<file path="src/rtl/inj_pulse_monitor.sv">
// Injector line read-back monitor: synchronizes inj_in, measures on-time and period,
// hands results over valid/ready, flags stuck-on and missing pulses. Macro: INJ_MON_PHASE_STAMP_EN.
module inj_pulse_monitor #(
  parameter int SYNC_STAGES = 2,
  parameter int CNT_W       = 32,
  parameter int MIN_WIDTH   = 4,
  parameter int MAX_ON      = 2000000,
  parameter int MISS_LIMIT  = 3
) (
  input  logic             clk,
  input  logic             rst,
  input  logic             en,
  input  logic             inj_in,
  input  logic             trigger,
  input  logic [15:0]      eng_phase,
  output logic             meas_valid,
  input  logic             meas_ready,
  output logic [CNT_W-1:0] meas_on_cycles,
  output logic [CNT_W-1:0] meas_period_cycles,
  output logic [15:0]      meas_phase,
  input  logic             fault_clr,
  output logic             fault_stuck,
  output logic             fault_missing,
  output logic             glitch,
  output logic             overrun
);

  localparam int MISS_W = $clog2(MISS_LIMIT + 1);
  localparam logic [CNT_W-1:0]  CNT_ONE  = CNT_W'(1);
  localparam logic [CNT_W-1:0]  MIN_C    = CNT_W'(MIN_WIDTH);
  localparam logic [CNT_W-1:0]  MAX_C    = CNT_W'(MAX_ON);
  localparam logic [MISS_W-1:0] MISS_C   = MISS_W'(MISS_LIMIT);
  localparam logic [MISS_W-1:0] MISS_ONE = MISS_W'(1);

  typedef enum logic [1:0] {S_IDLE, S_QUAL, S_ON, S_STUCK} state_t;

  state_t                   state_q, state_d;
  logic [SYNC_STAGES-1:0]   sync_q, sync_d;
  logic [CNT_W-1:0]         on_cnt_q, on_cnt_d;
  logic [CNT_W-1:0]         period_cnt_q, period_cnt_d;
  logic [CNT_W-1:0]         period_lat_q, period_lat_d;
  logic                     first_seen_q, first_seen_d;
  logic [MISS_W-1:0]        miss_cnt_q, miss_cnt_d;
  logic                     meas_valid_q, meas_valid_d;
  logic [CNT_W-1:0]         meas_on_q, meas_on_d;
  logic [CNT_W-1:0]         meas_period_q, meas_period_d;
  logic                     fault_stuck_q, fault_stuck_d;
  logic                     fault_missing_q, fault_missing_d;
  logic                     glitch_q, glitch_d;
  logic                     overrun_q, overrun_d;

  logic inj_s, phase0;
  logic accept, publish, set_glitch, set_stuck, set_missing;

  assign sync_d = {sync_q[SYNC_STAGES-2:0], inj_in};
  assign inj_s  = sync_q[SYNC_STAGES-1];
  assign phase0 = trigger && (eng_phase == 16'd0);

  always_comb begin
    state_d      = state_q;
    on_cnt_d     = on_cnt_q;
    period_cnt_d = (&period_cnt_q) ? period_cnt_q : period_cnt_q + CNT_ONE;
    period_lat_d = period_lat_q;
    first_seen_d = first_seen_q;
    miss_cnt_d   = miss_cnt_q;
    accept       = 1'b0;
    publish      = 1'b0;
    set_glitch   = 1'b0;
    set_stuck    = 1'b0;
    set_missing  = 1'b0;
    case (state_q)
      S_IDLE: if (inj_s) begin
        on_cnt_d = CNT_ONE;
        if (MIN_C <= CNT_ONE) begin
          state_d = S_ON;
          accept  = 1'b1;
        end else begin
          state_d = S_QUAL;
        end
      end
      S_QUAL: if (inj_s) begin
        on_cnt_d = on_cnt_q + CNT_ONE;
        if (on_cnt_d == MIN_C) begin
          state_d = S_ON;
          accept  = 1'b1;
        end
      end else begin
        state_d    = S_IDLE;
        set_glitch = 1'b1;
      end
      S_ON: if (inj_s) begin
        on_cnt_d = on_cnt_q + CNT_ONE;
        if (on_cnt_d == MAX_C) begin
          state_d   = S_STUCK;
          set_stuck = 1'b1;
        end
      end else begin
        state_d = S_IDLE;
        publish = 1'b1;
      end
      S_STUCK: if (!inj_s) state_d = S_IDLE;
      default: state_d = S_IDLE;
    endcase
    if (phase0) begin
      if (miss_cnt_q != MISS_C) miss_cnt_d = miss_cnt_q + MISS_ONE;
      set_missing = (miss_cnt_d == MISS_C);
    end
    // Period includes the accept cycle itself, so take the already-advanced count.
    if (accept) begin
      period_lat_d = first_seen_q ? period_cnt_d : '0;
      period_cnt_d = '0;
      first_seen_d = 1'b1;
      miss_cnt_d   = '0;
      set_missing  = 1'b0;
    end
    if (!en) begin
      state_d      = S_IDLE;
      on_cnt_d     = '0;
      period_cnt_d = '0;
      miss_cnt_d   = '0;
      first_seen_d = 1'b0;
      accept       = 1'b0;
      publish      = 1'b0;
      set_glitch   = 1'b0;
      set_stuck    = 1'b0;
      set_missing  = 1'b0;
    end
  end

  always_comb begin
    meas_valid_d  = meas_valid_q;
    meas_on_d     = meas_on_q;
    meas_period_d = meas_period_q;
    if (publish) begin
      meas_valid_d  = 1'b1;
      meas_on_d     = on_cnt_q;
      meas_period_d = period_lat_q;
    end else if (meas_valid_q && meas_ready) begin
      meas_valid_d = 1'b0;
    end
    // A set in the same cycle as fault_clr must survive.
    glitch_d        = set_glitch  | (glitch_q        & ~fault_clr);
    fault_stuck_d   = set_stuck   | (fault_stuck_q   & ~fault_clr);
    fault_missing_d = set_missing | (fault_missing_q & ~fault_clr);
    overrun_d       = (publish & meas_valid_q & ~meas_ready) | (overrun_q & ~fault_clr);
  end

  always_ff @(posedge clk) begin
    if (rst) begin
      state_q         <= S_IDLE;
      sync_q          <= '0;
      on_cnt_q        <= '0;
      period_cnt_q    <= '0;
      period_lat_q    <= '0;
      first_seen_q    <= 1'b0;
      miss_cnt_q      <= '0;
      meas_valid_q    <= 1'b0;
      meas_on_q       <= '0;
      meas_period_q   <= '0;
      fault_stuck_q   <= 1'b0;
      fault_missing_q <= 1'b0;
      glitch_q        <= 1'b0;
      overrun_q       <= 1'b0;
    end else begin
      state_q         <= state_d;
      sync_q          <= sync_d;
      on_cnt_q        <= on_cnt_d;
      period_cnt_q    <= period_cnt_d;
      period_lat_q    <= period_lat_d;
      first_seen_q    <= first_seen_d;
      miss_cnt_q      <= miss_cnt_d;
      meas_valid_q    <= meas_valid_d;
      meas_on_q       <= meas_on_d;
      meas_period_q   <= meas_period_d;
      fault_stuck_q   <= fault_stuck_d;
      fault_missing_q <= fault_missing_d;
      glitch_q        <= glitch_d;
      overrun_q       <= overrun_d;
    end
  end

`ifdef INJ_MON_PHASE_STAMP_EN
  logic [15:0] phase_lat_q, phase_lat_d, meas_phase_q, meas_phase_d;

  always_comb begin
    phase_lat_d  = accept  ? eng_phase   : phase_lat_q;
    meas_phase_d = publish ? phase_lat_q : meas_phase_q;
  end

  always_ff @(posedge clk) begin
    if (rst) begin
      phase_lat_q  <= '0;
      meas_phase_q <= '0;
    end else begin
      phase_lat_q  <= phase_lat_d;
      meas_phase_q <= meas_phase_d;
    end
  end

  assign meas_phase = meas_phase_q;
`else
  assign meas_phase = 16'd0;
`endif

  assign meas_valid         = meas_valid_q;
  assign meas_on_cycles     = meas_on_q;
  assign meas_period_cycles = meas_period_q;
  assign fault_stuck        = fault_stuck_q;
  assign fault_missing      = fault_missing_q;
  assign glitch             = glitch_q;
  assign overrun            = overrun_q;

endmodule

</file>
<file path="config.mk">
export PLATFORM = ihp-sg13g2
export DESIGN_NAME = inj_pulse_monitor
export DESIGN_NICKNAME = d
export VERILOG_FILES = /design/src/rtl/inj_pulse_monitor.sv
export SDC_FILE = /design/constraint.sdc
export NUM_CORES = 1
export LEC_CHECK = 0
export BUFFER_PORTS_ARGS = -buffer_cell sg13g2_buf_2
export CAP_MARGIN = 20
export CORE_ASPECT_RATIO = 1.75
export CORE_UTILIZATION = 45
export CTS_CLUSTER_SIZE = 8
export DETAILED_ROUTE_END_ITERATION = 7
export PLACE_DENSITY_LB_ADDON = 0.12
export RECOVER_POWER = 100
export SLEW_MARGIN = 30
export SYNTH_ARGS = -nofsm -noshare
export SYNTH_HDL_FRONTEND = slang
export SYNTH_SLANG_ARGS = --single-unit
</file>
<file path="constraint.sdc">
create_clock -name clk -period 5.45 [get_ports clk]
set_input_delay 1.635 -clock clk [delete_from_list [all_inputs] [get_ports clk]]
set_output_delay 1.635 -clock clk [all_outputs]
set_load 0.01 [all_outputs]
</file>
==> metrics, run 1 <==
status=complete, but fails checks; violated checks=max-fanout violations; H-tree depth=5; gpl congestion=0.537; Peak supply drop=0.00224 V; cts-stage hold buffer count=0; Mapped Avg Cell Area=16.3 um2; Period Utilization, post-route=57.9%; sequential area share after synthesis=52.4%; CTS max path bufs=3; Core Area=0.0350 mm2; Fill cells=2009; root buf cell=buf_8; Worst Hold Class=flip-flop to flip-flop; n_taps=0; crit path kind=flip-flop to flip-flop; first-pass GRT wire length=45900 um; WL per Instance=22.6 um; Peak Freq=317 MHz; Synth area leaders=dfrbpq_1, a21oi_1, nand2_1, buf_1, nor2_1; Die ar.=0.0507 mm2; # rows=65; Ports=108; via count=7057; FF+latch count, synth=172; maxcap violations=0; Post-route DRC=0; Die H=285 um; Skew-Pair Late Insertion Delay=0.37 ns; initial antenna violation count=0; share of cells above drive strength 1=5.77%; Cell Area, Synth=0.0161 mm2; Nets=1295; Static Leak=1070 nW; cts bufs inserted=49; Slew Limit Headroom=67.4%; CP Data Required Time=5.70 ns; GRT overflow=0; Synth top cells by count=dfrbpq_1, nand2_1, a21oi_1; pin count of the biggest net entering global routing=17; Post-Layout Cell Count=1282; Synth top area share=52.4%; Detailed Routing Iterations Pass 1=5; clock sink count=172; Worst-path clk slew=0.03 ns; crit path max fanout=8; total wire length=29000 um; Starting Density=45.9%; aggregate global-route resource usage=7.78%; TNS Setup=0 ns; setup bufs post-CTS=0; WP data arrival=3.40 ns; skew final=0.0124 ns; Worst Setup Start Kind=flip-flop; Final Max Tran Viols=0; Placed Cells=1221; antenna cells=0; Post-DRT Antenna Nets=0; Primary FF master, synth=dfrbpq_1; pwr/cell area=159 mW/mm2; Syn Inst Count=986; chip width=178 um; CTS resizes=0; Hold Fails Final Rpt=0; DRT iter0 DRCs=419; post-synth cell types=34; count leader, synth=dfrbpq_1; Yosys warning total=1; number of global-route vias before repair=7058; crit end category=flip-flop; Via density=5.50; input/output buffers=91; RSZ-0062 raised after global routing=false; DP Wirelength=22800 um; Tmin final=3.15 ns; post-synth top area cell=dfrbpq_1; CTS tree=built; final setup vio count=0; Syn-to-layout area delta=18.9%; max-fanout violation count=1; worst slew pin tran=0.816 ns
==> metrics by stage <==
| step | worst slack [ns] | total power [mW] | hold slack [ns] | utilization, % | area (um2) |
|---|---|---|---|---|---|
| finish | 2.30 | 3.04 | 0.261 | 54.6 | 19100 |
| detailed placement | 2.16 | 1.77 | 0.256 | 50.5 | 17700 |
| global placement | 2.21 | 1.77 | 0.262 | 50.5 | 17700 |
| floorplan | 3.03 | 1.76 | 0.246 | - | 17400 |
| CTS | 2.51 | 3.06 | 0.264 | 55.0 | 19300 |
| global route | 1.96 | 3.13 | 0.274 | 54.6 | 19100 |
==> sequential cells by signal (all words and copies together), names as in the netlist <==
name and cells:
fault_missing 1, meas_on_cycles 32, on_cnt_q 32, state_q 2, meas_period_cycles 32, glitch 1, period_cnt_q 32, miss_cnt_q 2
first_seen_q 1, overrun 1, sync_q 2, meas_valid 1, period_lat_q 32, fault_stuck 1
==> layer usage <==
layer | up-vias | wire length, um | GRT usage (%)
Metal4 | 0 | 757 | 0
Metal2 | 3078 | 17700 | 22.3
Metal5 | - | 0 | 0
Metal1 | 3854 | - | -
Metal3 | 125 | 10500 | 10.0
==> cell families after synthesis <==
logic type / Yosys count / synth area share [%]
other cells: 2 / 0.0903
buf+inv: 140 / 7.71
mux: 24 / 2.71
compound gates: 204 / 11.7
flops: 172 / 52.4
xor+xnor: 30 / 2.71
simple gates: 414 / 22.7
==> power breakdown <==
group	switching, mW	internal [mW]
Sequential	0.00138	1.71
Clock	0.411	0.877
Combinational	0.0345	0.00938
Total	0.446	2.60
==> placed cells by master, fill, tap and decap left out, types with 15 or more instances in the layout <==
master / count
tiehi: 172
o21ai_1: 40
buf_8: 33
nor2b_1: 32
inv_1: 35
xor2_1: 15
dfrbpq_1: 172
mux2_1: 24
nand2_1: 159
nand4_1: 29
or4_1: 17
buf_1: 146
nor2_1: 63
nor4_1: 15
a21oi_1: 151
buf_16: 16
nand3_1: 23
nor3_1: 21
xnor2_1: 15
tielo: 16
buf_2: 20
and2_1: 17
==> path summary, 6_finish.rpt <==
kind	slack, ns	cells after the start	endpoint	startpoint
max	2.30	8	period_lat_q[21]$_SDFFE_PP0P_	on_cnt_q[3]$_SDFFE_PP0P_
min	0.26	1	sync_q[1]$_SDFF_PP0_	sync_q[0]$_SDFF_PP0_
max reg2reg	2.30	8	period_lat_q[21]$_SDFFE_PP0P_	on_cnt_q[3]$_SDFFE_PP0P_
min reg2reg	0.26	1	sync_q[1]$_SDFF_PP0_	sync_q[0]$_SDFF_PP0_
==> cell type report <==
type / count / area (um2) / share of cell area [%]
flip-flops and latches: 172 / 8430 / 44.1
multi-input cells: 672 / 6390 / 33.4
clock buffers: 49 / 1500 / 7.87
tie cells: 188 / 1360 / 7.14
repair buffers: 166 / 1240 / 6.49
inverters: 23 / 125 / 0.655
clock inverters: 12 / 65.3 / 0.342
==> critical path: stages (launching register included) <==
cell,delay (ns)
dfrbpq_1,0.26
nand4_1,0.42
or4_1,0.37
nor4_1,0.26
mux2_1,0.25
or3_1,0.23
nor4_1,0.69
buf_1,0.35
mux2_1,0.21
(Power assumes the default switching activity.)
==> inputs of run 2 (changes only) <==
==> constraint.sdc (replaced) <==
create_clock -name clk -period 3.2 [get_ports clk]
set_input_delay 0.96 -clock clk [delete_from_list [all_inputs] [get_ports clk]]
set_output_delay 0.96 -clock clk [all_outputs]
set_load 0.01 [all_outputs]
==> run 2 against run 1 <==
Combinational power is 71% higher; critical path depth is 3 higher; global-route usage hardly changed; routed wire length is 0.80% higher; largest cell class unchanged; hold slack better by 0.0057 ns; clock skew is 0.0031 ns lower; register-to-register slack worse by 1.8 ns; via count is 0.18% higher; cell count is 0.39% higher; the flow still finishes with violations (max-fanout violations).
==> metrics, run 2 (synthesis gave the netlist of run 1 again) <==
status=complete, but fails checks; maxcap violations=0; Worst Setup Start Kind=flip-flop; most frequent cells in the layout=dfrbpq_1, tiehi, nand2_1; WL per Instance=22.7 um; worst slew pin tran=0.467 ns; initial antenna violation count=0; H-tree depth=5; crit path max fanout=8; pin count of the biggest net entering global routing=17; Via density=5.49; Die ar.=0.0507 mm2; number of global-route vias before repair=7030; Worst-path clk slew=0.03 ns; Detailed Routing Iterations Pass 1=5; Starting Density=45.9%; R2R Setup Slk=0.49 ns; Peak Freq=369 MHz; Metal2 WL=18000 um; buffers and inverters on the worst path=4; Post-route DRC=0; DP Wirelength=23200 um; aggregate global-route resource usage=7.82%; hold endpoint=sync_q[1]$_SDFF_PP0_; worst-case reg-to-reg path depth=11; Peak supply drop=0.00612 V; Period Utilization, post-route=84.6%; violated checks=max-fanout violations; share of cells above drive strength 1=5.59%; final setup vio count=0; CTS resizes=0; Ports=108; n_taps=0; Die H=285 um; max-fanout violation count=1; Fill cells=2057; Post-Layout Cell Count=1287; TNS Setup=0 ns; total wire length=29200 um; root buf cell=buf_8; Placed Cells=1226; min-delay src=sync_q[0]$_SDFF_PP0_; WP depth=11; skew final=0.00925 ns; crit path kind=flip-flop to flip-flop; DRT iter0 DRCs=399; Crit path max-delay family=simple AND/OR/NAND/NOR gates; Slew Limit Headroom=81.4%; crit-path cells=nand4_1, buf_1, nor4_1, xnor2_1, nand3_1, or3_1, buf_1, o21ai_1, buf_1, buf_1, a21oi_1; CP Data Required Time=3.45 ns; Syn-to-layout area delta=19.0%; Max Used Layer=Metal4; Post-DRT Antenna Nets=0; worst r2r dst=period_cnt_q[20]$_SDFF_PP0_; Final Max Tran Viols=0; CTS max path bufs=3; CTS tree=built; WP data arrival=2.95 ns; gpl congestion=0.536; GRT overflow=0; wire length on Metal4=828 um; Hold Fails Final Rpt=0; clock sink count=172; hold path depth=1; Critical R2R Launch=on_cnt_q[10]$_SDFFE_PP0P_; Nets=1300; wire length on Metal3=10400 um; most frequent CP cell=buf_1; setup bufs post-CTS=0; antenna cells=0; first-pass GRT wire length=46000 um; via count=7070; cts bufs inserted=49; Worst Hold Class=flip-flop to flip-flop; Core Area=0.0350 mm2; chip width=178 um; crit end category=flip-flop; Skew-Pair Late Insertion Delay=0.37 ns; Tmin final=2.71 ns; Static Leak=1060 nW; slowest CP cell=nor4_1; pwr/cell area=272 mW/mm2; input/output buffers=91; # rows=65; max incr delay on CP=0.43 ns; cts-stage hold buffer count=0; RSZ-0062 raised after global routing=false
-- run 2: cell count changes in the layout (fill, tap and decap cells not counted) --
cell and delta:
buf_1 +5, nor3_1 +1, nor3_2 -1, nor4_1 +1, nor4_2 -1
-- run 2: layout make-up --
cell class	count	area (um2)	share of cell area, %
tie	188	1360	7.13
multi-input combinational	672	6370	33.3
inverter	23	125	0.654
clock buffer	49	1500	7.86
timing repair buffer	171	1280	6.68
sequential	172	8430	44.0
clock inverter	12	65.3	0.341
-- run 2: report_power, final --
group | switching [mW] | internal (mW)
Sequential | 0.00218 | 2.91
Clock | 0.710 | 1.49
Combinational | 0.0589 | 0.0161
Total | 0.771 | 4.42
-- run 2: worst max-delay path by stage --
stage	startpoint	endpoint	slack (ns)
2_1_floorplan	on_cnt_q[10]$_SDFFE_PP0P_	period_lat_q[27]$_SDFFE_PP0P_	1.13
3_3_place_gp	on_cnt_q[2]$_SDFFE_PP0P_	period_cnt_q[20]$_SDFF_PP0_	0.76
3_5_place_dp	on_cnt_q[3]$_SDFFE_PP0P_	period_cnt_q[20]$_SDFF_PP0_	0.60
4_1_cts	on_cnt_q[4]$_SDFFE_PP0P_	period_cnt_q[20]$_SDFF_PP0_	0.60
5_1_grt	on_cnt_q[8]$_SDFFE_PP0P_	period_cnt_q[20]$_SDFF_PP0_	0.22
6_report	on_cnt_q[10]$_SDFFE_PP0P_	period_cnt_q[20]$_SDFF_PP0_	0.49
-- run 2: layer usage --
| layer | global-route usage [%] | up-vias |
|---|---|---|
| Metal4 | 0 | 0 |
| Metal5 | 0 | - |
| Metal1 | - | 3860 |
| Metal2 | 22.6 | 3079 |
| Metal3 | 9.92 | 131 |
-- run 2: worst register-to-register path, stage by stage, from the launching register on --
cell and delay (ns):
dfrbpq_1 0.25, nand4_1 0.21, buf_1 0.16, nor4_1 0.43, xnor2_1 0.18, nand3_1 0.14, or3_1 0.23, buf_1 0.16
o21ai_1 0.31, buf_1 0.26, buf_1 0.19, a21oi_1 0.06
-- run 2: stage by stage --
step / cell area [um2] / utilization [%] / total power, mW / worst slack, ns / hold slack (ns)
2_1_floorplan: 17400 / - / 3.00 / 1.13 / 0.246
3_3_place_gp: 17700 / 50.6 / 3.01 / 0.756 / 0.264
3_5_place_dp: 17700 / 50.6 / 3.01 / 0.604 / 0.265
4_1_cts: 19300 / 55.1 / 5.22 / 0.604 / 0.281
5_1_grt: 19100 / 54.6 / 5.32 / 0.225 / 0.276
6_report: 19100 / 54.6 / 5.20 / 0.493 / 0.267
==> inputs of run 3 (changes only) <==
==> constraint.sdc (replaced) <==
create_clock -name clk -period 2.2 [get_ports clk]
set_input_delay 0.66 -clock clk [delete_from_list [all_inputs] [get_ports clk]]
set_output_delay 0.66 -clock clk [all_outputs]
set_load 0.01 [all_outputs]
==> run 3 against run 2 <==
The flow still finishes with violations (max-fanout violations); highest routed layer unchanged; combinational power increased by 50%; sequential cell count is the same; design area rose by 1.9%; clock power up 44%; routed wire length rose by 1.7%; fmax rose by 33%; largest power group unchanged; via count grew 2.6%; sequential power is 45% higher; power up 45%; critical endpoint is now period_lat_q[18]$_SDFFE_PP0P_.
==> metrics, run 3 (synthesis gave the netlist of run 1 again) <==
status=complete, but fails checks; violated checks=max-fanout violations; H-tree depth=5; Die ar.=0.0507 mm2; Tmin final=2.04 ns; Peak supply drop=0.00650 V; cts-stage hold buffer count=0; initial antenna violation count=0; share of cells above drive strength 1=7.35%; skew final=0.0128 ns; number of global-route vias before repair=7332; Period Utilization, post-route=92.7%; R2R Setup Slk=0.16 ns; most frequent cells in the layout=tiehi, dfrbpq_1, buf_1; Core Area=0.0350 mm2; hold path depth=2; final setup vio count=0; via count=7256; Starting Density=45.9%; Static Leak=1050 nW; # rows=65; Skew-Pair Late Insertion Delay=0.37 ns; maxcap violations=0; WP data arrival=2.29 ns; Final Max Tran Viols=0; final design utilization=55.7%; Metal2 WL=18400 um; WL per Instance=22.5 um; Via density=5.50; crit end category=flip-flop; chip width=178 um; crit path kind=flip-flop to flip-flop; Hold Fails Final Rpt=0; antenna cells=0; DP Wirelength=23700 um; Worst Setup Start Kind=flip-flop; Critical R2R Launch=on_cnt_q[9]$_SDFFE_PP0P_; Slew Limit Headroom=83.1%; root buf cell=buf_8; leading cell type in the layout, fill and taps excluded=tiehi; crit path max fanout=7; wire length on Metal3=10500 um; Post-route DRC=0; Nets=1332; worst-case reg-to-reg path depth=11; input/output buffers=91; gpl congestion=0.536; Worst-path clk slew=0.03 ns; CTS tree=built; Peak Freq=490 MHz; cts bufs inserted=49; CP Data Required Time=2.45 ns; max-fanout violation count=1; worst slew pin tran=0.425 ns; total power=7.55 mW; CTS max path bufs=3; pin count of the biggest net entering global routing=17; first-pass GRT wire length=47800 um; worst r2r dst=period_lat_q[18]$_SDFFE_PP0P_; DRT iter0 DRCs=414; Die H=285 um; Ports=108; aggregate global-route resource usage=8.11%; hold endpoint=meas_period_cycles[23]$_SDFFE_PP0P_; total wire length=29700 um; Detailed Routing Iterations Pass 1=4; pwr/cell area=387 mW/mm2; GRT overflow=0; n_taps=0; Post-DRT Antenna Nets=0; min-delay src=period_lat_q[23]$_SDFFE_PP0P_; Syn-to-layout area delta=21.2%; clock sink count=172; TNS Setup=0 ns; Worst Hold Class=flip-flop to flip-flop; wire length on Metal4=836 um
[run 3: changes by cell type in the layout (fill, tap and decap cells not counted), sizes merged]
cell  change
buf      +32
[run 3: routing by layer]
| layer | track usage, % | vias to the layer above | share of wire [%] |
|---|---|---|---|
| Metal1 | - | 3931 | - |
| Metal2 | 23.7 | 3214 | 62 |
| Metal3 | 10.1 | 111 | 35 |
| Metal4 | 0 | 0 | 2.8 |
| Metal5 | 0 | - | 0 |
[run 3: area by class of cell]
class,count,area (um2)
clock buffers,49,1500
inverters,23,125
flip-flops and latches,172,8430
multi-input cells,672,6420
fillers,2010,15500
repair buffers,203,1580
tie cells,188,1360
clock inverters,12,65.3
[run 3: critical path, cell delays in order, from the launching register on]
cell,delay [ns]
dfrbpq_2,0.22
nand4_1,0.11
buf_2,0.11
or4_1,0.24
buf_1,0.11
nor3_2,0.11
mux2_1,0.19
or3_1,0.18
nor4_2,0.16
buf_8,0.13
buf_1,0.16
mux2_1,0.19
[run 3: through the flow]
| stage | instance area (um2) | hold slack (ns) | cells | setup WS (ns) |
|---|---|---|---|---|
| after floorplan | 17400 | 0.246 | 1172 | 0.134 |
| after global placement | 18000 | 0.277 | 1251 | 0.111 |
| after detailed placement | 18000 | 0.283 | 1251 | 0.0552 |
| after CTS | 19500 | 0.291 | 1312 | 0.0377 |
| after global routing | 19500 | 0.296 | 1319 | -0.00580 |
| final | 19500 | 0.285 | 1319 | 0.160 |
[run 3: worst max path at each step]
stage,from,endpoint,depth (start not counted),slack (ns)
after floorplan,on_cnt_q[10]$_SDFFE_PP0P_,period_lat_q[27]$_SDFFE_PP0P_,14,0.13
after global placement,on_cnt_q[9]$_SDFFE_PP0P_,period_lat_q[20]$_SDFFE_PP0P_,9,0.11
after detailed placement,on_cnt_q[9]$_SDFFE_PP0P_,period_lat_q[3]$_SDFFE_PP0P_,10,0.06
after CTS,on_cnt_q[9]$_SDFFE_PP0P_,period_lat_q[3]$_SDFFE_PP0P_,10,0.04
after global routing,on_cnt_q[9]$_SDFFE_PP0P_,fault_missing$_SDFF_PP0_,12,-0.006
final,on_cnt_q[9]$_SDFFE_PP0P_,period_lat_q[18]$_SDFFE_PP0P_,11,0.16
[run 3: repair_timing]
action	CTS	global route
setup buffers	0	7
setup endpoints to repair	0	54
resized for setup	0	13
[run 3: report_power, final]
group	switching, mW	total (mW)	internal, mW
clock	1.02	3.19	2.17
sequential	0.00371	4.24	4.24
combinational	0.0867	0.113	0.0263
total	1.11	7.55	6.44
